### config.mk
export PLATFORM = ihp-sg13g2
export DESIGN_NAME = booth4_multiplier
export DESIGN_NICKNAME = d
export VERILOG_FILES = /design/src/rtl/booth4_multiplier.sv
export SDC_FILE = /design/constraint.sdc
export NUM_CORES = 1
export LEC_CHECK = 0
export ABC_AREA = 1
export BUFFER_PORTS_ARGS = -buffer_cell sg13g2_buf_2
export CAP_MARGIN = 10
export CORE_MARGIN = 17
export CORE_UTILIZATION = 45
export DETAILED_ROUTE_END_ITERATION = 12
export PLACE_DENSITY = 0.69
export SYNTH_ARGS = -nofsm -noshare
export SYNTH_HDL_FRONTEND = slang
export SYNTH_SLANG_ARGS = --single-unit
### constraint.sdc
create_clock -name clk -period 4.11 [get_ports clk]
set_clock_uncertainty 0.1 [all_clocks]
set_input_delay 0.2055 -clock clk [delete_from_list [all_inputs] [get_ports clk]]
set_output_delay 0.2055 -clock clk [all_outputs]
set_load 0.01 [all_outputs]
### src/rtl/booth4_multiplier.sv
// Sequential radix-4 (modified Booth) multiplier.
// Retires two multiplier bits per clock. Signed or unsigned operands are
// selected per operation. The result register holds until the next completion.
module booth4_multiplier #(
    parameter int unsigned nb = 32
) (
    input  logic            clk,
    input  logic            rst_n,
    input  logic            start,
    input  logic            is_signed,
    input  logic [nb-1:0]   A,
    input  logic [nb-1:0]   B,
    output logic [2*nb-1:0] Product,
    output logic            ready,
    output logic            busy,
    output logic            done
);

    localparam int unsigned Iter = nb / 2 + 1;
    localparam int unsigned CntW = $clog2(Iter) + 1;
    localparam int unsigned ExtW = nb + 2;
    localparam int unsigned AccW = nb + 3;

    typedef enum logic [0:0] {StIdle, StRun} state_e;

    state_e            state_q, state_d;
    logic [CntW-1:0]   cnt_q, cnt_d;
    logic [ExtW-1:0]   m_q, m_d;
    logic [AccW-1:0]   acc_q, acc_d;
    logic [ExtW-1:0]   q_q, q_d;
    logic              q1_q, q1_d;
    logic [2*nb-1:0]   product_q, product_d;
    logic              done_q, done_d;

    logic [ExtW-1:0]   a_ext, b_ext;
    logic [AccW-1:0]   m_x1, m_x2, term, sum;

    // Widen operands by two bits so full-range unsigned values recode correctly.
    always_comb begin
        a_ext = is_signed ? {{2{A[nb-1]}}, A} : {2'b00, A};
        b_ext = is_signed ? {{2{B[nb-1]}}, B} : {2'b00, B};
    end

    // Booth recoding of {q[1], q[0], q_1} into the partial-product term.
    always_comb begin
        m_x1 = {m_q[ExtW-1], m_q};
        m_x2 = {m_q, 1'b0};
        term = '0;
        unique case ({q_q[1:0], q1_q})
            3'b001, 3'b010: term = m_x1;
            3'b011:         term = m_x2;
            3'b100:         term = -m_x2;
            3'b101, 3'b110: term = -m_x1;
            default:        term = '0;
        endcase
        sum = acc_q + term;
    end

    // Next-state logic: load on accept, add-and-shift while running.
    always_comb begin
        state_d   = state_q;
        cnt_d     = cnt_q;
        m_d       = m_q;
        acc_d     = acc_q;
        q_d       = q_q;
        q1_d      = q1_q;
        product_d = product_q;
        done_d    = 1'b0;
        unique case (state_q)
            StIdle: begin
                if (start) begin
                    m_d     = a_ext;
                    q_d     = b_ext;
                    acc_d   = '0;
                    q1_d    = 1'b0;
                    cnt_d   = '0;
                    state_d = StRun;
                end
            end
            StRun: begin
                // Arithmetic shift of {sum, q, q_1} right by two.
                acc_d = {{2{sum[AccW-1]}}, sum[AccW-1:2]};
                q_d   = {sum[1:0], q_q[ExtW-1:2]};
                q1_d  = q_q[1];
                cnt_d = cnt_q + CntW'(1);
                if (cnt_q == CntW'(Iter - 1)) begin
                    product_d = {acc_d[nb-3:0], q_d};
                    done_d    = 1'b1;
                    state_d   = StIdle;
                end
            end
            default: state_d = StIdle;
        endcase
    end

    // State and datapath registers; reset aborts any operation in flight.
    always_ff @(posedge clk or negedge rst_n) begin
        if (!rst_n) begin
            state_q   <= StIdle;
            cnt_q     <= '0;
            m_q       <= '0;
            acc_q     <= '0;
            q_q       <= '0;
            q1_q      <= 1'b0;
            product_q <= '0;
            done_q    <= 1'b0;
        end else begin
            state_q   <= state_d;
            cnt_q     <= cnt_d;
            m_q       <= m_d;
            acc_q     <= acc_d;
            q_q       <= q_d;
            q1_q      <= q1_d;
            product_q <= product_d;
            done_q    <= done_d;
        end
    end

    // Handshake decoded from the state register only.
    always_comb begin
        ready   = (state_q == StIdle);
        busy    = ~ready;
        Product = product_q;
        done    = done_q;
    end

endmodule

### ihp-sg13g2_excerpts/config.mk
# From ihp-sg13g2/config.mk (excerpt)
# A value set with ?= is a default, which the design's own settings replace.
export DONT_USE_CELLS += \
sg13g2_lgcp_1 \
sg13g2_sighold \
sg13g2_slgcp_1 \
sg13g2_dfrbp_2
export CORE_MARGIN ?= 17.5
export PLACE_DENSITY ?= 0.65
export MIN_ROUTING_LAYER    ?= Metal2
export MAX_ROUTING_LAYER    ?= Metal5
### ihp-sg13g2_excerpts/tech.lef
# From ihp-sg13g2/lef/sg13g2_tech.lef (excerpt)
LAYER Metal2
  TYPE ROUTING ;
  DIRECTION VERTICAL ;
  PITCH 0.48 ;
  WIDTH 0.20 ;
END Metal2
LAYER Metal3
  TYPE ROUTING ;
  DIRECTION HORIZONTAL ;
  PITCH 0.42 ;
  WIDTH 0.20 ;
END Metal3
LAYER Metal4
  TYPE ROUTING ;
  DIRECTION VERTICAL ;
  PITCH 0.48 ;
  WIDTH 0.20 ;
END Metal4
LAYER Metal5
  TYPE ROUTING ;
  DIRECTION HORIZONTAL ;
  PITCH 0.42 ;
  WIDTH 0.20 ;
END Metal5
# From ihp-sg13g2/lef/sg13g2_stdcell.lef (excerpt)
SITE CoreSite
  CLASS CORE ;
  SIZE 0.48 BY 3.78 ;
END CoreSite
### ihp-sg13g2_excerpts/setRC.tcl
# From ihp-sg13g2/setRC.tcl (excerpt)
# kohm/um and pF/um, for estimates until the routed wires are extracted.
set_layer_rc -layer Metal2 -resistance 2.53519E-03 -capacitance 1.69121E-04
set_layer_rc -layer Metal3 -resistance 1.54329E-03 -capacitance 1.82832E-04
set_layer_rc -layer Metal4 -resistance 6.31424E-04 -capacitance 1.66454E-04
set_layer_rc -layer Metal5 -resistance 6.84051E-04 -capacitance 8.57431E-05
set_wire_rc -signal -resistance 2.07259E-03 -capacitance 1.73072E-04
set_wire_rc -clock -resistance 2.48603E-03 -capacitance 1.44812E-04
### ihp-sg13g2_excerpts/cells.lib
/* Parts of the Liberty data used for synthesis and timing (excerpt, values as in the source).
   Cells: for some kinds of gate, the type with the most instances after synthesis of the first run.
   It also covers part of the worst setup path after layout of the first run. Delay tables are given
   for some arcs of that path. Further tables are examples, with their first few index points only.
   Other cells, attributes and tables are omitted. */
/* ihp-sg13g2/lib/sg13g2_stdcell_typ_1p20V_25C.lib */
library (sg13g2_stdcell_typ_1p20V_25C) {
  delay_model : table_lookup;
  capacitive_load_unit (1,pf);
  leakage_power_unit : "1pW";
  time_unit : "1ns";
  voltage_unit : "1V";
  input_threshold_pct_fall : 50;
  input_threshold_pct_rise : 50;
  nom_temperature : 25;
  nom_voltage : 1.2;
  output_threshold_pct_fall : 50;
  output_threshold_pct_rise : 50;
  slew_lower_threshold_pct_fall : 20;
  slew_lower_threshold_pct_rise : 20;
  slew_upper_threshold_pct_fall : 80;
  slew_upper_threshold_pct_rise : 80;
  operating_conditions (sg13g2_stdcell_typ_1p20V_25C) {
    process : 1;
    temperature : 25;
    voltage : 1.2;
  }
  lu_table_template (TIMING_DELAY_7x7ds1) {
    variable_1 : input_net_transition;
    variable_2 : total_output_net_capacitance;
  }
  power_lut_template (passive_POWER_7x1ds1) {
    variable_1 : input_transition_time;
  }
  cell (sg13g2_a21oi_1) {
    area : 9.072;
    cell_leakage_power : 114.477;
    pin (Y) {
      direction : "output";
      function : "!((A1*A2)+B1)";
    }
    pin (A1) {
      direction : "input";
      capacitance : 0.00301392;
    }
    pin (A2) {
      direction : "input";
      capacitance : 0.00304949;
    }
    pin (B1) {
      direction : "input";
      capacitance : 0.00287829;
    }
  }
  cell (sg13g2_buf_4) {
    area : 14.5152;
    pin (X) {
      direction : "output";
      function : "A";
      timing () {
        related_pin : "A";
        timing_sense : positive_unate;
        timing_type : combinational;
        cell_rise (TIMING_DELAY_7x7ds1) {
          index_1 ("0.0186, 0.0966, 0.174, 0.3294, 0.6408, 1.263, 2.5074");
          index_2 ("0.001, 0.0936, 0.156, 0.2592, 0.432, 0.72, 1.2");
          values ( \
            "0.0708627, 0.146472, 0.190494, 0.262318, 0.382614, 0.582578, 0.915767", \
            "0.112562, 0.189354, 0.233147, 0.305124, 0.425221, 0.625319, 0.958699", \
            "0.142069, 0.221334, 0.264958, 0.336668, 0.456993, 0.657009, 0.989728", \
            "0.186016, 0.270647, 0.313167, 0.384914, 0.504516, 0.704125, 1.03711", \
            "0.250398, 0.343617, 0.387176, 0.458528, 0.576566, 0.774763, 1.10751", \
            "0.343592, 0.452729, 0.497676, 0.567669, 0.685707, 0.882699, 1.21466", \
            "0.476174, 0.609273, 0.659483, 0.731131, 0.84833, 1.04444, 1.3752" \
          );
        }
      }
    }
    pin (A) {
      direction : "input";
      capacitance : 0.00370215;
    }
  }
  cell (sg13g2_dfrbpq_1) {
    area : 48.9888;
    cell_leakage_power : 510.516;
    pin (Q) {
      direction : "output";
      function : "IQ";
    }
    pin (CLK) {
      direction : "input";
      capacitance : 0.00276968;
      internal_power () {
        rise_power (passive_POWER_7x1ds1) {
          index_1 ("0.0186, 0.0966, 0.174");
          values ( \
            "0.0110468, 0.0106605, 0.0106869" \
          );
        }
      }
    }
    pin (D) {
      direction : "input";
      capacitance : 0.00141962;
    }
    pin (RESET_B) {
      direction : "input";
      capacitance : 0.00508666;
    }
    ff (IQ,IQN) {
      clear : "RESET_B'";
      clocked_on : "CLK";
      next_state : "D";
    }
  }
  cell (sg13g2_nand2_1) {
    area : 7.2576;
    cell_leakage_power : 81.2456;
    pin (Y) {
      direction : "output";
      function : "!(A*B)";
    }
    pin (A) {
      direction : "input";
      capacitance : 0.00288593;
    }
    pin (B) {
      direction : "input";
      capacitance : 0.00297812;
    }
  }
  cell (sg13g2_nor2_1) {
    area : 7.2576;
    cell_leakage_power : 82.9235;
    pin (Y) {
      direction : "output";
      function : "!(A+B)";
    }
    pin (A) {
      direction : "input";
      capacitance : 0.00304068;
    }
    pin (B) {
      direction : "input";
      capacitance : 0.00291906;
    }
  }
  cell (sg13g2_nor2_2) {
    area : 10.8864;
    pin (Y) {
      direction : "output";
      function : "!(A+B)";
      timing () {
        related_pin : "B";
        timing_sense : negative_unate;
        timing_type : combinational;
        cell_rise (TIMING_DELAY_7x7ds1) {
          index_1 ("0.0186, 0.0966, 0.174, 0.3294, 0.6408, 1.263, 2.5074");
          index_2 ("0.001, 0.0234, 0.039, 0.0648, 0.108, 0.18, 0.3");
          values ( \
            "0.0310609, 0.0993172, 0.144975, 0.219761, 0.344584, 0.552478, 0.899323", \
            "0.0515849, 0.133242, 0.179925, 0.255235, 0.380412, 0.588677, 0.935714", \
            "0.062146, 0.161613, 0.212425, 0.289809, 0.415365, 0.623506, 0.970105", \
            "0.0767924, 0.204997, 0.266687, 0.354271, 0.486423, 0.696637, 1.04305", \
            "0.0960221, 0.26652, 0.346924, 0.456857, 0.612191, 0.839146, 1.19266", \
            "0.121341, 0.34647, 0.454533, 0.599503, 0.797765, 1.07213, 1.46405", \
            "0.153764, 0.45101, 0.594452, 0.790402, 1.05603, 1.41106, 1.90204" \
          );
        }
      }
    }
    pin (A) {
      direction : "input";
      capacitance : 0.00580332;
    }
    pin (B) {
      direction : "input";
      capacitance : 0.00560432;
    }
  }
  cell (sg13g2_xnor2_1) {
    area : 14.5152;
    pin (Y) {
      direction : "output";
      function : "!(A^B)";
      timing () {
        related_pin : "B";
        timing_sense : non_unate;
        timing_type : combinational;
        cell_rise (TIMING_DELAY_7x7ds1) {
          index_1 ("0.0186, 0.0966, 0.174, 0.3294, 0.6408, 1.263, 2.5074");
          index_2 ("0.001, 0.0234, 0.039, 0.0648, 0.108, 0.18, 0.3");
          values ( \
            "0.04714, 0.18021, 0.270233, 0.418857, 0.667403, 1.08137, 1.77114", \
            "0.0754391, 0.216223, 0.306536, 0.455278, 0.70431, 1.11826, 1.80917", \
            "0.0931871, 0.250497, 0.341779, 0.490536, 0.739384, 1.15429, 1.84316", \
            "0.117208, 0.310498, 0.410206, 0.56315, 0.812356, 1.22616, 1.91621", \
            "0.149833, 0.402467, 0.524303, 0.697577, 0.959387, 1.37655, 2.06584", \
            "0.191337, 0.52849, 0.685582, 0.903255, 1.20989, 1.66133, 2.36013", \
            "0.243792, 0.692733, 0.905899, 1.19166, 1.58563, 2.13011, 2.91259" \
          );
        }
      }
    }
    pin (A) {
      direction : "input";
      capacitance : 0.00562179;
    }
    pin (B) {
      direction : "input";
      capacitance : 0.00508831;
    }
  }
}
* Yosys cells after proc, flatten, opt, wreduce, memory -nomap -nowiden
Index checks and enable logic that the tools add are counted.
** Word-level totals
- Input bits :: 68
- Memories :: 0
- Latch bits :: 0
- Bits in writable memories :: 0
- Flip-flop bits (word level) :: 176
- ROM bits :: 0
** Cells by class
- Shift-type cells :: 0
- Magnitude comparators :: 0
- Bitwise gates (word level) :: 1
- Add/sub/neg operators :: 4
- Reductions and logical operators :: 4
- Eq/ne operators :: 8
- Divide/modulo/power cells :: 0
- $mul :: 0
- Mux-type cells :: 16
** Operators with widths (count)
- case mux 35 bit (4 select lines) :: 1
- 2-to-1 mux 34 bit :: 3
- negation 35 bit :: 2
- case mux 35 bit (2 select lines) :: 1
- case mux 34 bit (2 select lines) :: 1
- adder 35 bit :: 1
- 2-to-1 mux 35 bit :: 1
- case mux 6 bit (2 select lines) :: 1
- equality test 3 bit, second input constant :: 3
- adder 6 x 1 -> 6 bit, second input constant :: 1
- equality test 3 x 2 -> 1 bit, second input constant :: 2
- equality test 6 x 5 -> 1 bit, second input constant :: 1
- 2-to-1 mux 6 bit :: 1
- 2-to-1 mux 1 bit :: 5
- case mux 1 bit (2 select lines) :: 2
- AND reduction 2 bit :: 2
- OR reduction 2 bit :: 2
- equality test 3 x 1 -> 1 bit, second input constant :: 1
- inequality test 2 bit, second input constant :: 1
- inverter 1 bit :: 1

* Logic depth before layout (Yosys ltp)
Gate-level depths: netlist of the first run.
- Word-level depth :: 5
- Depth in mapped cells :: 46

* Worst setup path before layout of the first run
No wires, ideal clock.
- Kind :: register to register
- Start point :: register m_q[1]
- End point :: register acc_q[33]
- Setup slack :: 0.576 ns
- Cell stages (with the launch flop) :: 34
- Data arrival time :: 3.316 ns
- Data required time :: 3.892 ns
- Library setup time :: 0.118 ns
- Path through :: dfrbpq_1 -> nor2_2 -> nand4_1 -> nand2b_2 -> nor2_2 -> nand3_1 -> nor2_2 -> nand4_1 -> nor2_2 -> nand3_1 -> nor2_2 -> nand3_1 -> nand2b_2 -> nor2_2 -> nand3_1 -> nor2_2 -> nand3_1 -> nor2b_1 -> nand2_2 -> nand3_1 -> nand2_2 -> nand2_2 -> or2_1 -> o21ai_1 -> nand2_2 -> nand2_2 -> nand2_2 -> nand2_2 -> nand2b_2 -> nand2_2 -> nand2_2 -> o21ai_1 -> nand2b_2 -> nand2_2
** On the way
- Cells in the longest elaborated chain, start to end :: 4
** RTL lines
- start, declared :: RTL line 28 : logic [ExtW-1:0] m_q, m_d;
- start signal, assigned :: RTL line 110 : m_q <= m_d;
- negation 35 bit, on equally long branches :: RTL line 53, 52
- case mux 35 bit (4 select lines) * :: RTL line 49 : unique case ({q_q[1:0], q1_q})
- adder 35 bit * :: RTL line 56 : sum = acc_q + term;
- case mux 35 bit (2 select lines) * :: RTL line 69 : unique case (state_q)
- end signal, assigned :: RTL line 102 : acc_q <= '0;
- end signal, assigned :: RTL line 111 : acc_q <= acc_d;
- end, declared :: RTL line 29 : logic [AccW-1:0] acc_q, acc_d;
Mark *: on every way between the ends. The rest lies on a longest branch, timed or not.
A chain may end at the register's enable or synchronous reset.

* Worst setup path in the final report of the first run
Same ends and word-level chain as after synthesis.

* Cells and area after synthesis of the first run, for the excerpt's cell types
** Cells by type
- nand2_1 :: count 273, area of all instances 1981.3 um2
- dfrbpq_1 :: count 173, area of all instances 8475.1 um2
- nor2_1 :: count 93, area of all instances 675.0 um2
- a21oi_1 :: count 78, area of all instances 707.6 um2
- xnor2_1 :: count 43, area of all instances 624.2 um2
- nor2_2 :: count 12, area of all instances 130.6 um2
- buf_4 :: count 1, area of all instances 14.5 um2
- types not in the excerpt (25) :: count 442, area of all instances 4390.2 um2
- all cells :: count 1115, area of all instances 16998.4 um2

* Slew, load and delay along the final worst setup path of the first run
With extracted wires. A load is pins plus wire; the timer also models wire resistance, so a delay can differ from the table's value at that load.
** Launch
- Kind :: register to register
- Clock arrival at the launching flip-flop :: 0.3628 ns
** Arcs
- dfrbpq_1 :: timing arc CLK -> Q, edge in and out rise -> fall, input wire delay 0.0000 ns, slew at the input 0.0272 ns, fanout 5, load 0.0260 pF, cell delay 0.2189 ns
- nor2_2 :: timing arc B -> Y, edge in and out fall -> rise, input wire delay 0.0001 ns, slew at the input 0.0853 ns, fanout 3, load 0.0132 pF, cell delay 0.0921 ns
- nand4_1 :: timing arc A -> Y, edge in and out rise -> fall, input wire delay 0.0001 ns, slew at the input 0.0791 ns, fanout 2, load 0.0073 pF, cell delay 0.1293 ns
- nand2b_2 :: timing arc A_N -> Y, edge in and out fall -> fall, input wire delay 0.0000 ns, slew at the input 0.1188 ns, fanout 2, load 0.0133 pF, cell delay 0.1579 ns
- nor2_2 :: timing arc B -> Y, edge in and out fall -> rise, input wire delay 0.0001 ns, slew at the input 0.0595 ns, fanout 3, load 0.0148 pF, cell delay 0.0880 ns
- nand3_1 :: timing arc C -> Y, edge in and out rise -> fall, input wire delay 0.0002 ns, slew at the input 0.0819 ns, fanout 3, load 0.0129 pF, cell delay 0.1520 ns
- nor2_2 :: timing arc A -> Y, edge in and out fall -> rise, input wire delay 0.0001 ns, slew at the input 0.1271 ns, fanout 4, load 0.0181 pF, cell delay 0.1274 ns
- nand4_1 :: timing arc D -> Y, edge in and out rise -> fall, input wire delay 0.0004 ns, slew at the input 0.1009 ns, fanout 2, load 0.0106 pF, cell delay 0.1873 ns
- nor2_2 :: timing arc B -> Y, edge in and out fall -> rise, input wire delay 0.0001 ns, slew at the input 0.1493 ns, fanout 3, load 0.0127 pF, cell delay 0.1078 ns
- nand3_1 :: timing arc A -> Y, edge in and out rise -> fall, input wire delay 0.0001 ns, slew at the input 0.0881 ns, fanout 3, load 0.0135 pF, cell delay 0.1482 ns
- nor2_2 :: timing arc A -> Y, edge in and out fall -> rise, input wire delay 0.0001 ns, slew at the input 0.1367 ns, fanout 3, load 0.0112 pF, cell delay 0.1055 ns
- nand3_1 :: timing arc C -> Y, edge in and out rise -> fall, input wire delay 0.0002 ns, slew at the input 0.0730 ns, fanout 3, load 0.0098 pF, cell delay 0.1296 ns
- [8 not listed]
- inv_1 :: timing arc A -> Y, edge in and out rise -> fall, input wire delay 0.0000 ns, slew at the input 0.0629 ns, fanout 1, load 0.0061 pF, cell delay 0.0464 ns
- nor2_2 :: timing arc B -> Y, edge in and out fall -> rise, input wire delay 0.0000 ns, slew at the input 0.0323 ns, fanout 2, load 0.0131 pF, cell delay 0.0728 ns
- inv_2 :: timing arc A -> Y, edge in and out rise -> fall, input wire delay 0.0001 ns, slew at the input 0.0771 ns, fanout 2, load 0.0123 pF, cell delay 0.0487 ns
- nor3_2 :: timing arc C -> Y, edge in and out fall -> rise, input wire delay 0.0001 ns, slew at the input 0.0338 ns, fanout 2, load 0.0127 pF, cell delay 0.1041 ns
- xnor2_1 :: timing arc B -> Y, edge in and out rise -> rise, input wire delay 0.0002 ns, slew at the input 0.1184 ns, fanout 2, load 0.0100 pF, cell delay 0.1390 ns
- nand2_1 :: timing arc A -> Y, edge in and out rise -> fall, input wire delay 0.0001 ns, slew at the input 0.1198 ns, fanout 1, load 0.0061 pF, cell delay 0.0837 ns
- nand3_1 :: timing arc A -> Y, edge in and out fall -> rise, input wire delay 0.0001 ns, slew at the input 0.0636 ns, fanout 1, load 0.0099 pF, cell delay 0.0689 ns
- buf_4 :: timing arc A -> X, edge in and out rise -> rise, input wire delay 0.0002 ns, slew at the input 0.0690 ns, fanout 5, load 0.0219 pF, cell delay 0.1150 ns
- nand3_1 :: timing arc C -> Y, edge in and out rise -> fall, input wire delay 0.0003 ns, slew at the input 0.0395 ns, fanout 2, load 0.0073 pF, cell delay 0.1025 ns
- o21ai_1 :: timing arc A1 -> Y, edge in and out fall -> rise, input wire delay 0.0000 ns, slew at the input 0.0918 ns, fanout 1, load 0.0037 pF, cell delay 0.1129 ns
- nand2b_2 :: timing arc A_N -> Y, edge in and out rise -> rise, input wire delay 0.0000 ns, slew at the input 0.0773 ns, fanout 1, load 0.0071 pF, cell delay 0.1068 ns
- nand2_2 :: timing arc A -> Y, edge in and out rise -> fall, input wire delay 0.0000 ns, slew at the input 0.0338 ns, fanout 1, load 0.0027 pF, cell delay 0.0357 ns
** At the end point
- Data arrival time :: 3.9832 ns
- Data required time :: 4.2563 ns
- Setup slack :: 0.2730 ns

==> metrics, run 1 <==
Final Critical Period roughly 3800 ps; cell family with most CP delay simple AND/OR/NAND/NOR gates; Syn Area/Cell about 15 um2; post-synthesis instance total 1,115; GR Overflow Total 0; final hold vios 0; Distinct cells, synth 32; synthesis-to-layout area growth 25.5%; Place WS approximately 110 ps; outcome finished with violations; fmax between 0.2 and 0.3 GHz; tap cells 0; fraction of layout cells with a size suffix above 1 15.9%; synth top area cells dfrbpq_1, nand2_1, mux2_1, a21oi_1, nor2_1; TritonCTS clock tree built; initial antenna violation count 0; failing checks fanout limit; CP Capture Type register; WHS around 63 ps; Max clock buf depth 3; HP Class input port to register; H-Tree Depth 5; total number of vias ~8.4k; WS Path Type register to register; max-fanout violation count 1; area leader, netlist dfrbpq_1; slowest cell on the critical path dfrbpq_1; Die Y ~230 um; GRT Total Usage approximately 8.8%; slew margin rel. between 80 and 90%; final wirelength approximately 35,000 um; Crit path top cell by count nor2_2; Placed Cells ~1.3k; Worst Tran Pin Value ~340 ps; WP depth 31; Buffers on Ports 134; Vias/cell about 5.8; # IOs approximately 140; Reg2Reg Depth 31; post-route insts no fill 1,442; ant diodes 0; CTS Buf Count 49; Initial DRC Count slightly above 500; critical path buffer and inverter count 3; sequential fraction of the synthesis area 49.9%; Synth top area share 49.9%; fin. max-slew vios 0; Critical path origin m_q[1]; critical path data required time approximately 4300 ps; Root Driver buf_8; die width approximately 230 um; starting utilization of the core area 46.4%; Worst setup SP type register; Layout Utilization about three fifths; CP Data Arrival Time slightly below 4000 ps; Row Count 50; Min-Delay Startpoint start; core footprint around 37,000 um2; max incr delay on CP 220 ps; first-pass GRT wire length 54,700 um; post-DP HPWL about 26,000 um; GPL Wtd Cong slightly above 0.5; Avg WL per Cell approximately 24 um; synth warn 1; Crit Path Max Fanout 5; setup ws final 273 ps; Die Area 52,100 um2; max cap viols 0; reg2reg start m_q[1]; worst hold path depth 3; first-pass iteration count of the detailed router 5; Final setup viols 0; Residual DRC 0; worst skew pair latency approximately 380 ps; fin crit share just over 90%; Clock Sinks roughly 170; clock-pin transition on the worst setup and hold timing paths around 30 ps; vias in the first global route around 8.5k; Netlist Area Pre-Place 17,000 um2; post-synthesis net count approximately 1.2k; Final ANT Viol Nets 0; Yosys reg bits 173; Final #Nets approximately 1.5k; largest net degree at the start of global routing 17
==> worst min-delay path, cell delays in order <==
cell and delay (ps):
buf_2 70, nand2_1 120, a21oi_1 90
==> Yosys cell counts <==
library cell,n
buf_1,45
dfrbpq_1,173
a21o_2,1
nor3_2,1
a221oi_1,8
a21oi_1,78
buf_8,1
a21o_1,6
xor2_1,20
nand2b_2,4
nand4_1,7
nor2_2,12
nand3_1,65
nand3b_1,3
nand2b_1,18
buf_4,1
buf_2,3
a22oi_1,18
and3_1,1
nand2_2,19
nor2_1,93
nor2b_1,9
xnor2_1,43
o21ai_1,66
nand2_1,273
or2_1,15
nor3_1,6
inv_1,73
mux2_1,45
inv_2,2
or2_2,3
and2_1,3
==> kinds of logic (layout without fill, tap and decap cells) <==
group	after synthesis	in the layout	synth area share, %
multiplexers	45	45	4.80
AND/OR/NAND/NOR	532	532	25.2
AO/OA/AOI/OAI	177	177	10.1
buffers and inverters	125	452	4.73
XOR/XNOR	63	63	5.38
flip-flops	173	173	49.9
==> path summary, 6_finish.rpt <==
check / to / slack (ps)
min: m_q[3] / 60
max reg2reg: acc_q[33] / 270
max in group asynchronous: m_q[13] / 2620
min in group asynchronous: Product[26] / 380
max: acc_q[33] / 270
min reg2reg: acc_q[19] / 190
==> layer usage <==
metal	track usage, %	wire length, um	vias up
Metal1	-	-	4425
Metal2	21.2	18300	3736
Metal3	14.6	15500	193
Metal4	0.201	1320	3
Metal5	0	12	-
==> cell type report <==
class	count	area, um2
Inverter	75	412
Clock inverter	13	70.8
Timing Repair Buffer	315	3140
Sequential cell	173	8480
Fill cell	1934	15300
Multi-Input combinational cell	817	7730
Clock buffer	49	1500
==> through the flow <==
| step | setup TNS, ps | cell area (um2) |
|---|---|---|
| after floorplan | 0 | 17000 |
| after global placement | 0 | 18500 |
| after detailed placement | 0 | 18500 |
| after CTS | 0 | 21100 |
| after global routing | -101 | 21300 |
| final | 0 | 21300 |
==> flip-flops by register name, summed over array words and instances, names as in the netlist <==
name,count
Product,64
busy,1
acc_q,33
cnt_q,6
done,1
q_q,34
m_q,33
q1_q,1
==> placed cells by master (no fill, tap or decap), types with 17 or more instances in the layout <==
| master | n |
|---|---|
| buf_2 | 134 |
| dlygate4sd3_1 | 66 |
| nand2_2 | 20 |
| nand3_1 | 65 |
| dfrbpq_1 | 173 |
| buf_8 | 33 |
| a21oi_1 | 77 |
| buf_1 | 114 |
| xnor2_1 | 43 |
| o21ai_1 | 66 |
| a22oi_1 | 18 |
| nand2b_1 | 17 |
| nor2_1 | 93 |
| xor2_1 | 20 |
| nand2_1 | 272 |
| inv_1 | 86 |
| mux2_1 | 45 |
==> repair_timing <==
| item | in CTS | in global routing |
|---|---|---|
| hold buffers | 65 | 1 |
| gates resized for setup | 0 | 3 |
| setup buffers | 0 | 25 |
| setup endpoints to repair | 0 | 15 |
| endpoints found under the hold margin | 65 | 3 |
Power of run 1 is left out: the tool's default activity adds up to more than one toggle a clock period on the data nets, which glitch-free logic cannot reach.
==> run 2: changes to the inputs <==
ABC_AREA = not set   (was 1)
PLACE_DENSITY = 0.68   (was 0.69)
==> run 2 against run 1 <==
Effect of this change:
- hold slack got worse by 17 ps
- flip-flop and latch count unchanged
- sequential share of layout area decreased by 5.4 points
- largest cell class is now multi-input gates
- highest routed layer is now Metal4
- the flow still finishes with violations (fanout limit)
==> metrics, run 2 <==
outcome finished with violations; failing checks fanout limit; CP Capture Type register; die width 249 um (+9.1%); Yosys reg bits 173 (unchanged); Avg WL per Cell 26.8 um (+9.8%); Synth top area share 40.7% (-9.2 points); synth warn 1 (unchanged); Initial DRC Count 720 (+41%); Die Area 62,100 um2 (+19%); Final #Nets 1,746 (+16%); Final Critical Period 3750 ps (-83.3 ps); ant diodes 0 (unchanged); total negative slack 0 ps (unchanged); Crit Path Max Fanout 7 (+2); fmax 0.266 GHz (+2.2%); Critical path origin m_q[0]; Worst Tran Pin Value 389 ps (+52.2 ps); Vias/cell 6.50 (+12%); Die Y 249 um (+9.1%); fraction of layout cells with a size suffix above 1 12.0% (-3.9 points); Buffers on Ports 134 (unchanged); Row Count 56 (+12%); initial antenna violation count 0 (unchanged); Max clock buf depth 3 (unchanged); synth top area cells dfrbpq_1, mux2_1, nand2_1, o21ai_1, a21oi_1; CTS Buf Count 49 (unchanged); Residual DRC 0 (unchanged); post-DP HPWL 34,900 um (+34%); critical path data required time 4260 ps (about the same); tap cells 0 (unchanged); CP endpoint acc_q[31]; Final ANT Viol Nets 0 (unchanged); fin crit share 91.3% (-2.0 points); GR Overflow Total 0 (unchanged); TritonCTS clock tree built; unrepaired setup endpoints after global routing no; post-synthesis net count 1,482 (+25%); Final setup viols 0 (unchanged); max-fanout violation count 1 (unchanged); final hold vios 0 (unchanged); Worst setup SP type register; HP Class input port to register; Distinct cells, synth 36 (+13%); clock-pin transition on the worst setup and hold timing paths 30 ps (about the same); Syn Area/Cell 14.7 um2 (-3.4%); Netlist Area Pre-Place 20,800 um2 (+23%); sequential fraction of the synthesis area 40.7% (-9.2 points); synthesis-to-layout area growth 18.7%; # IOs 135 (unchanged); slew margin rel. 84.5% (-2.1 points); starting utilization of the core area 45.9% (-0.51 points); worst skew pair latency 380 ps (about the same); most frequent cells in the layout dfrbpq_1, nand2_1, buf_1; Clock Sinks 173 (unchanged); GRT Total Usage 9.47% (+0.63 points); WHS 45.9 ps (-17.3 ps); reg2reg end acc_q[31]; Reg2Reg Depth 18 (-42%); final wirelength 45,200 um (+29%); R2R Setup Slk 360 ps (+80 ps); Main synth FF type dfrbpq_1; H-Tree Depth 5 (unchanged); largest net degree at the start of global routing 17 (unchanged); core footprint 45,400 um2 (+24%); GPL Wtd Cong 0.491 (-5.4%); Root Driver buf_8; post-synthesis instance total 1,414 (+27%); reg2reg start m_q[0]; post-CTS setup buffer count 0 (unchanged); first-pass iteration count of the detailed router 5 (unchanged); CP Data Arrival Time 3900 ps (-80 ps); max cap viols 0 (unchanged); commonest cells in the netlist dfrbpq_1, nand2_1, o21ai_1, buf_1, a21oi_1; WS Path Type register to register; area leader, netlist dfrbpq_1; first-pass GRT wire length 70,900 um (+30%); vias in the first global route 10.8k (+27%); fin. max-slew vios 0 (unchanged); Largest register FFs 64 (unchanged); total number of vias 11.0k (+31%)
## run 2: cell count changes in the layout (fill, tap and decap cells not counted), sizes merged, moves of 24 or more
| cell | previous run | this run |
|---|---|---|
| buf | 298 | 331 |
| o21ai | 66 | 131 |
| inv | 88 | 59 |
| nand2 | 292 | 174 |
| nor3 | 7 | 42 |
| a21oi | 78 | 113 |
| mux2 | 45 | 84 |
| and2 | 3 | 54 |
| nor4 | 0 | 24 |
## run 2: what timing repair did
item	4_1_cts	5_1_grt
endpoints found under the setup margin	0	2
hold buffers	63	3
resized for setup	0	1
endpoints found under the hold margin	63	3
## run 2: kinds of logic (layout without fill, tap and decap cells)
| family | count (synthesis) | count (layout) | synth area share (%) |
|---|---|---|---|
| xor+xnor | 81 | 81 | 5.64 |
| simple gates | 561 | 561 | 23.8 |
| flops | 173 | 173 | 40.7 |
| mux | 84 | 84 | 7.32 |
| compound gates | 334 | 334 | 16.2 |
| buf+inv | 181 | 456 | 6.33 |
## run 2: per-layer routing
layer / up-vias / wire length, um / GRT usage (%)
Metal3: 373 / 19000 / 14.5
Metal4: 0 / 2170 / 0.210
Metal5: - / 0 / 0
Metal1: 5568 / - / -
Metal2: 5042 / 24000 / 24.3
## run 2: how the worst min path moves through the flow
| stage | from | to | slack (ps) | depth (start not counted) |
|---|---|---|---|---|
| 6_report | start | q_q[1] | 50 | 4 |
| 5_1_grt | start | q_q[1] | 30 | 4 |
| 4_1_cts | rst_n | Product[62] | 3 | 1 |
| 3_5_place_dp | Product[59] | Product[59] | 180 | 2 |
| 3_3_place_gp | Product[43] | Product[43] | 180 | 2 |
| 2_1_floorplan | cnt_q[5] | cnt_q[5] | 170 | 1 |
## run 2: worst max-delay path, stage by stage, from the launching register on
cell,delay (ps)
dfrbpq_1,230
nor4_2,260
nand4_1,290
or4_1,360
o21ai_1,170
mux2_1,190
a22oi_1,170
or2_1,180
nand4_1,130
nand4_1,110
a221oi_1,60
nand3b_1,220
and2_1,120
a221oi_1,310
nand2_2,150
a221oi_1,200
nor3_2,120
mux2_1,150
nand4_1,100
## run 2: final cells by class
class	instances	area, um2
Clock buffer	49	1500
Clock inverter	13	70.8
Fill cell	2538	20700
Inverter	46	252
Multi-Input combinational cell	1060	11000
Sequential cell	173	8480
Timing Repair Buffer	348	3370
## run 2: metrics by stage
step / area [um2] / setup slack (ps) / instances / utilization [%]
5_1_grt: 24700 / 0.899 / 1689 / 54.4
3_3_place_gp: 22100 / 532 / 1561 / 48.6
4_1_cts: 24700 / 353 / 1686 / 54.3
6_report: 24700 / 356 / 1689 / 54.4
3_5_place_dp: 22100 / 383 / 1561 / 48.6
2_1_floorplan: 20800 / 923 / 1414 / -
Power of run 2 is left out for the same reason.
==> run 3: changes to the inputs <==
PLACE_DENSITY = not set   (was 0.68)
PLACE_DENSITY_LB_ADDON = 0.1   (was not set)
==> run 3 against run 2 <==
Effect of this change:
- cell area is 0.15% higher
- first-iteration DRC count is 16% lower
- setup slack better by 4.8 ps
- flip-flop and latch count stayed put
- sequential share of layout area is 0.050 points lower
- the run still ends with fanout limit unresolved
- hold slack worse by 16 ps
- via count is 2.5% lower
- critical path depth is 2 higher
- core utilization is 0.080 points higher
- die area stayed put
- routed wire length is 0.93% higher
- highest routed layer unchanged
- critical endpoint unchanged
==> metrics, run 3 (synthesis results as in run 2) <==
tap cells 0 (unchanged); Final setup viols 0 (unchanged); Residual DRC 0 (unchanged); GPL Wtd Cong 0.488 (-0.55%); Worst setup SP type register; CTS Buf Count 49 (unchanged); WS Path Type register to register; failing checks fanout limit; synthesis-to-layout area growth 18.8%; Largest register FFs 64 (unchanged); outcome finished with violations; Avg WL per Cell 26.9 um (+0.57%); wire length on Metal4 1070 um (-51%); fraction of layout cells with a size suffix above 1 12.2% (+0.13 points); Final ANT Viol Nets 0 (unchanged); Die Area 62,100 um2 (unchanged); total number of vias 10.7k (-2.5%); Crit Path Max Fanout 8 (+1); core footprint 45,400 um2 (unchanged); Clock Sinks 173 (unchanged); GRT Total Usage 9.68% (+0.21 points); Row Count 56 (unchanged); clock-pin transition on the worst setup and hold timing paths 30 ps (about the same); initial antenna violation count 0 (unchanged); final instance area 24,800 um2 (+0.15%); post-DP HPWL 34,900 um (+0.25%); setup ws final 361 ps (+4.80 ps); Die Y 249 um (unchanged); Initial DRC Count 608 (-16%); Min-Delay Startpoint B[0]; Root Driver buf_8; CP Capture Type register; slew margin rel. 76.6% (-7.9 points); final hold vios 0 (unchanged); worst hold path depth 4 (unchanged); max-fanout violation count 1 (unchanged); Worst Tran Pin Value 587 ps (+198 ps); # fillers 2,565 (+1.1%); H-Tree Depth 5 (unchanged); HP Class input port to register; reg2reg end acc_q[31]; die width 249 um (unchanged); ant diodes 0 (unchanged); Metal2 WL 24,600 um (+2.4%); worst skew pair latency 380 ps (about the same); GR Overflow Total 0 (unchanged); Buffers on Ports 134 (unchanged); fin crit share 91.2% (-0.12 points); Reg2Reg Depth 20 (+2); Metal3 routed WL 20,000 um (+5.0%); unrepaired setup endpoints after global routing no; max cap viols 0 (unchanged); CP Data Arrival Time 3890 ps (about the same); fin. max-slew vios 0 (unchanged); Final Critical Period 3750 ps (-4.80 ps); # IOs 135 (unchanged); vias in the first global route 10.9k (+0.79%); Place WS 314 ps (-69.0 ps); TritonCTS clock tree built; critical path data required time 4250 ps (about the same); fmax 0.267 GHz (+0.13%); total negative slack 0 ps (unchanged); R2R Setup Slk 360 ps (about the same); placed inst area 22,100 um2 (+0.22%); post-route insts no fill 1,695 (+0.36%); Placed Cells 1,567 (+0.38%); largest net degree at the start of global routing 17 (unchanged); starting utilization of the core area 45.9% (unchanged); final wirelength 45,700 um (+0.93%); Final #Nets 1,752 (+0.34%); WHS Endpoint q_q[0]; Vias/cell 6.32 (-2.8%); reg2reg start m_q[0]; Max clock buf depth 3 (unchanged); first-pass iteration count of the detailed router 4 (-1); first-pass GRT wire length 72,100 um (+1.7%); most frequent cells in the layout dfrbpq_1, nand2_1, buf_1
run 3: cell types whose count changed in the layout (fill, tap and decap cells not counted):
cell	before	now
buf_1	148	151
buf_2	134	137
buf_4	0	1
dlygate4sd3_1	66	65
nor4_1	16	17
nor4_2	8	7
run 3: layer usage:
layer	up-vias	share of wire (%)	track usage [%]
Metal1	5567	-	-
Metal2	4953	54	24.5
Metal3	190	44	15.2
Metal4	0	2.3	0
Metal5	-	0	0
run 3: cell type report:
| cell class | instances | area, um2 | share of cell area [%] |
|---|---|---|---|
| Timing Repair Buffer | 354 | 3410 | 13.8 |
| Inverter | 46 | 252 | 1.02 |
| Multi-Input combinational cell | 1060 | 11000 | 44.6 |
| Clock buffer | 49 | 1500 | 6.08 |
| Sequential cell | 173 | 8480 | 34.2 |
| Clock inverter | 13 | 70.8 | 0.286 |
run 3: worst max path at each step:
stage,from,end,slack (ps),depth (start not counted)
2_1_floorplan,m_q[9],acc_q[31],920,22
3_3_place_gp,m_q[0],acc_q[31],450,19
3_5_place_dp,m_q[0],acc_q[31],310,19
4_1_cts,m_q[0],acc_q[31],310,19
5_1_grt,m_q[0],acc_q[31],4,19
6_report,m_q[0],acc_q[31],360,20
run 3: metrics by stage:
stage          hold WS (ps)  util (%)
2_1_floorplan           170         -
3_3_place_gp            173      48.7
3_5_place_dp            178      48.7
4_1_cts                3.95      54.4
5_1_grt                24.4      54.5
6_report               29.5      54.5
run 3: what timing repair did:
| action | CTS | global route |
|---|---|---|
| hold buffers | 64 | 1 |
| endpoints found under the hold margin | 68 | 1 |
| setup endpoints to repair | 0 | 5 |
| gates resized for setup | 0 | 0 |
| setup buffers | 0 | 1 |
run 3: critical path: stages (launching register included):
cell and delay [ps]:
dfrbpq_1 230, nor4_2 270, nand4_1 230, buf_1 180, buf_1 140, nand3_1 60, o21ai_1 60, o21ai_1 330
nand3_1 190, nor4_1 190, o21ai_1 80, a221oi_1 220, a21o_1 130, a22oi_1 130, o21ai_1 170, a221oi_1 110
a22oi_1 210, a221oi_1 110, nor3_2 230, mux2_1 160, nand4_1 100
Power of run 3 is left out for the same reason.
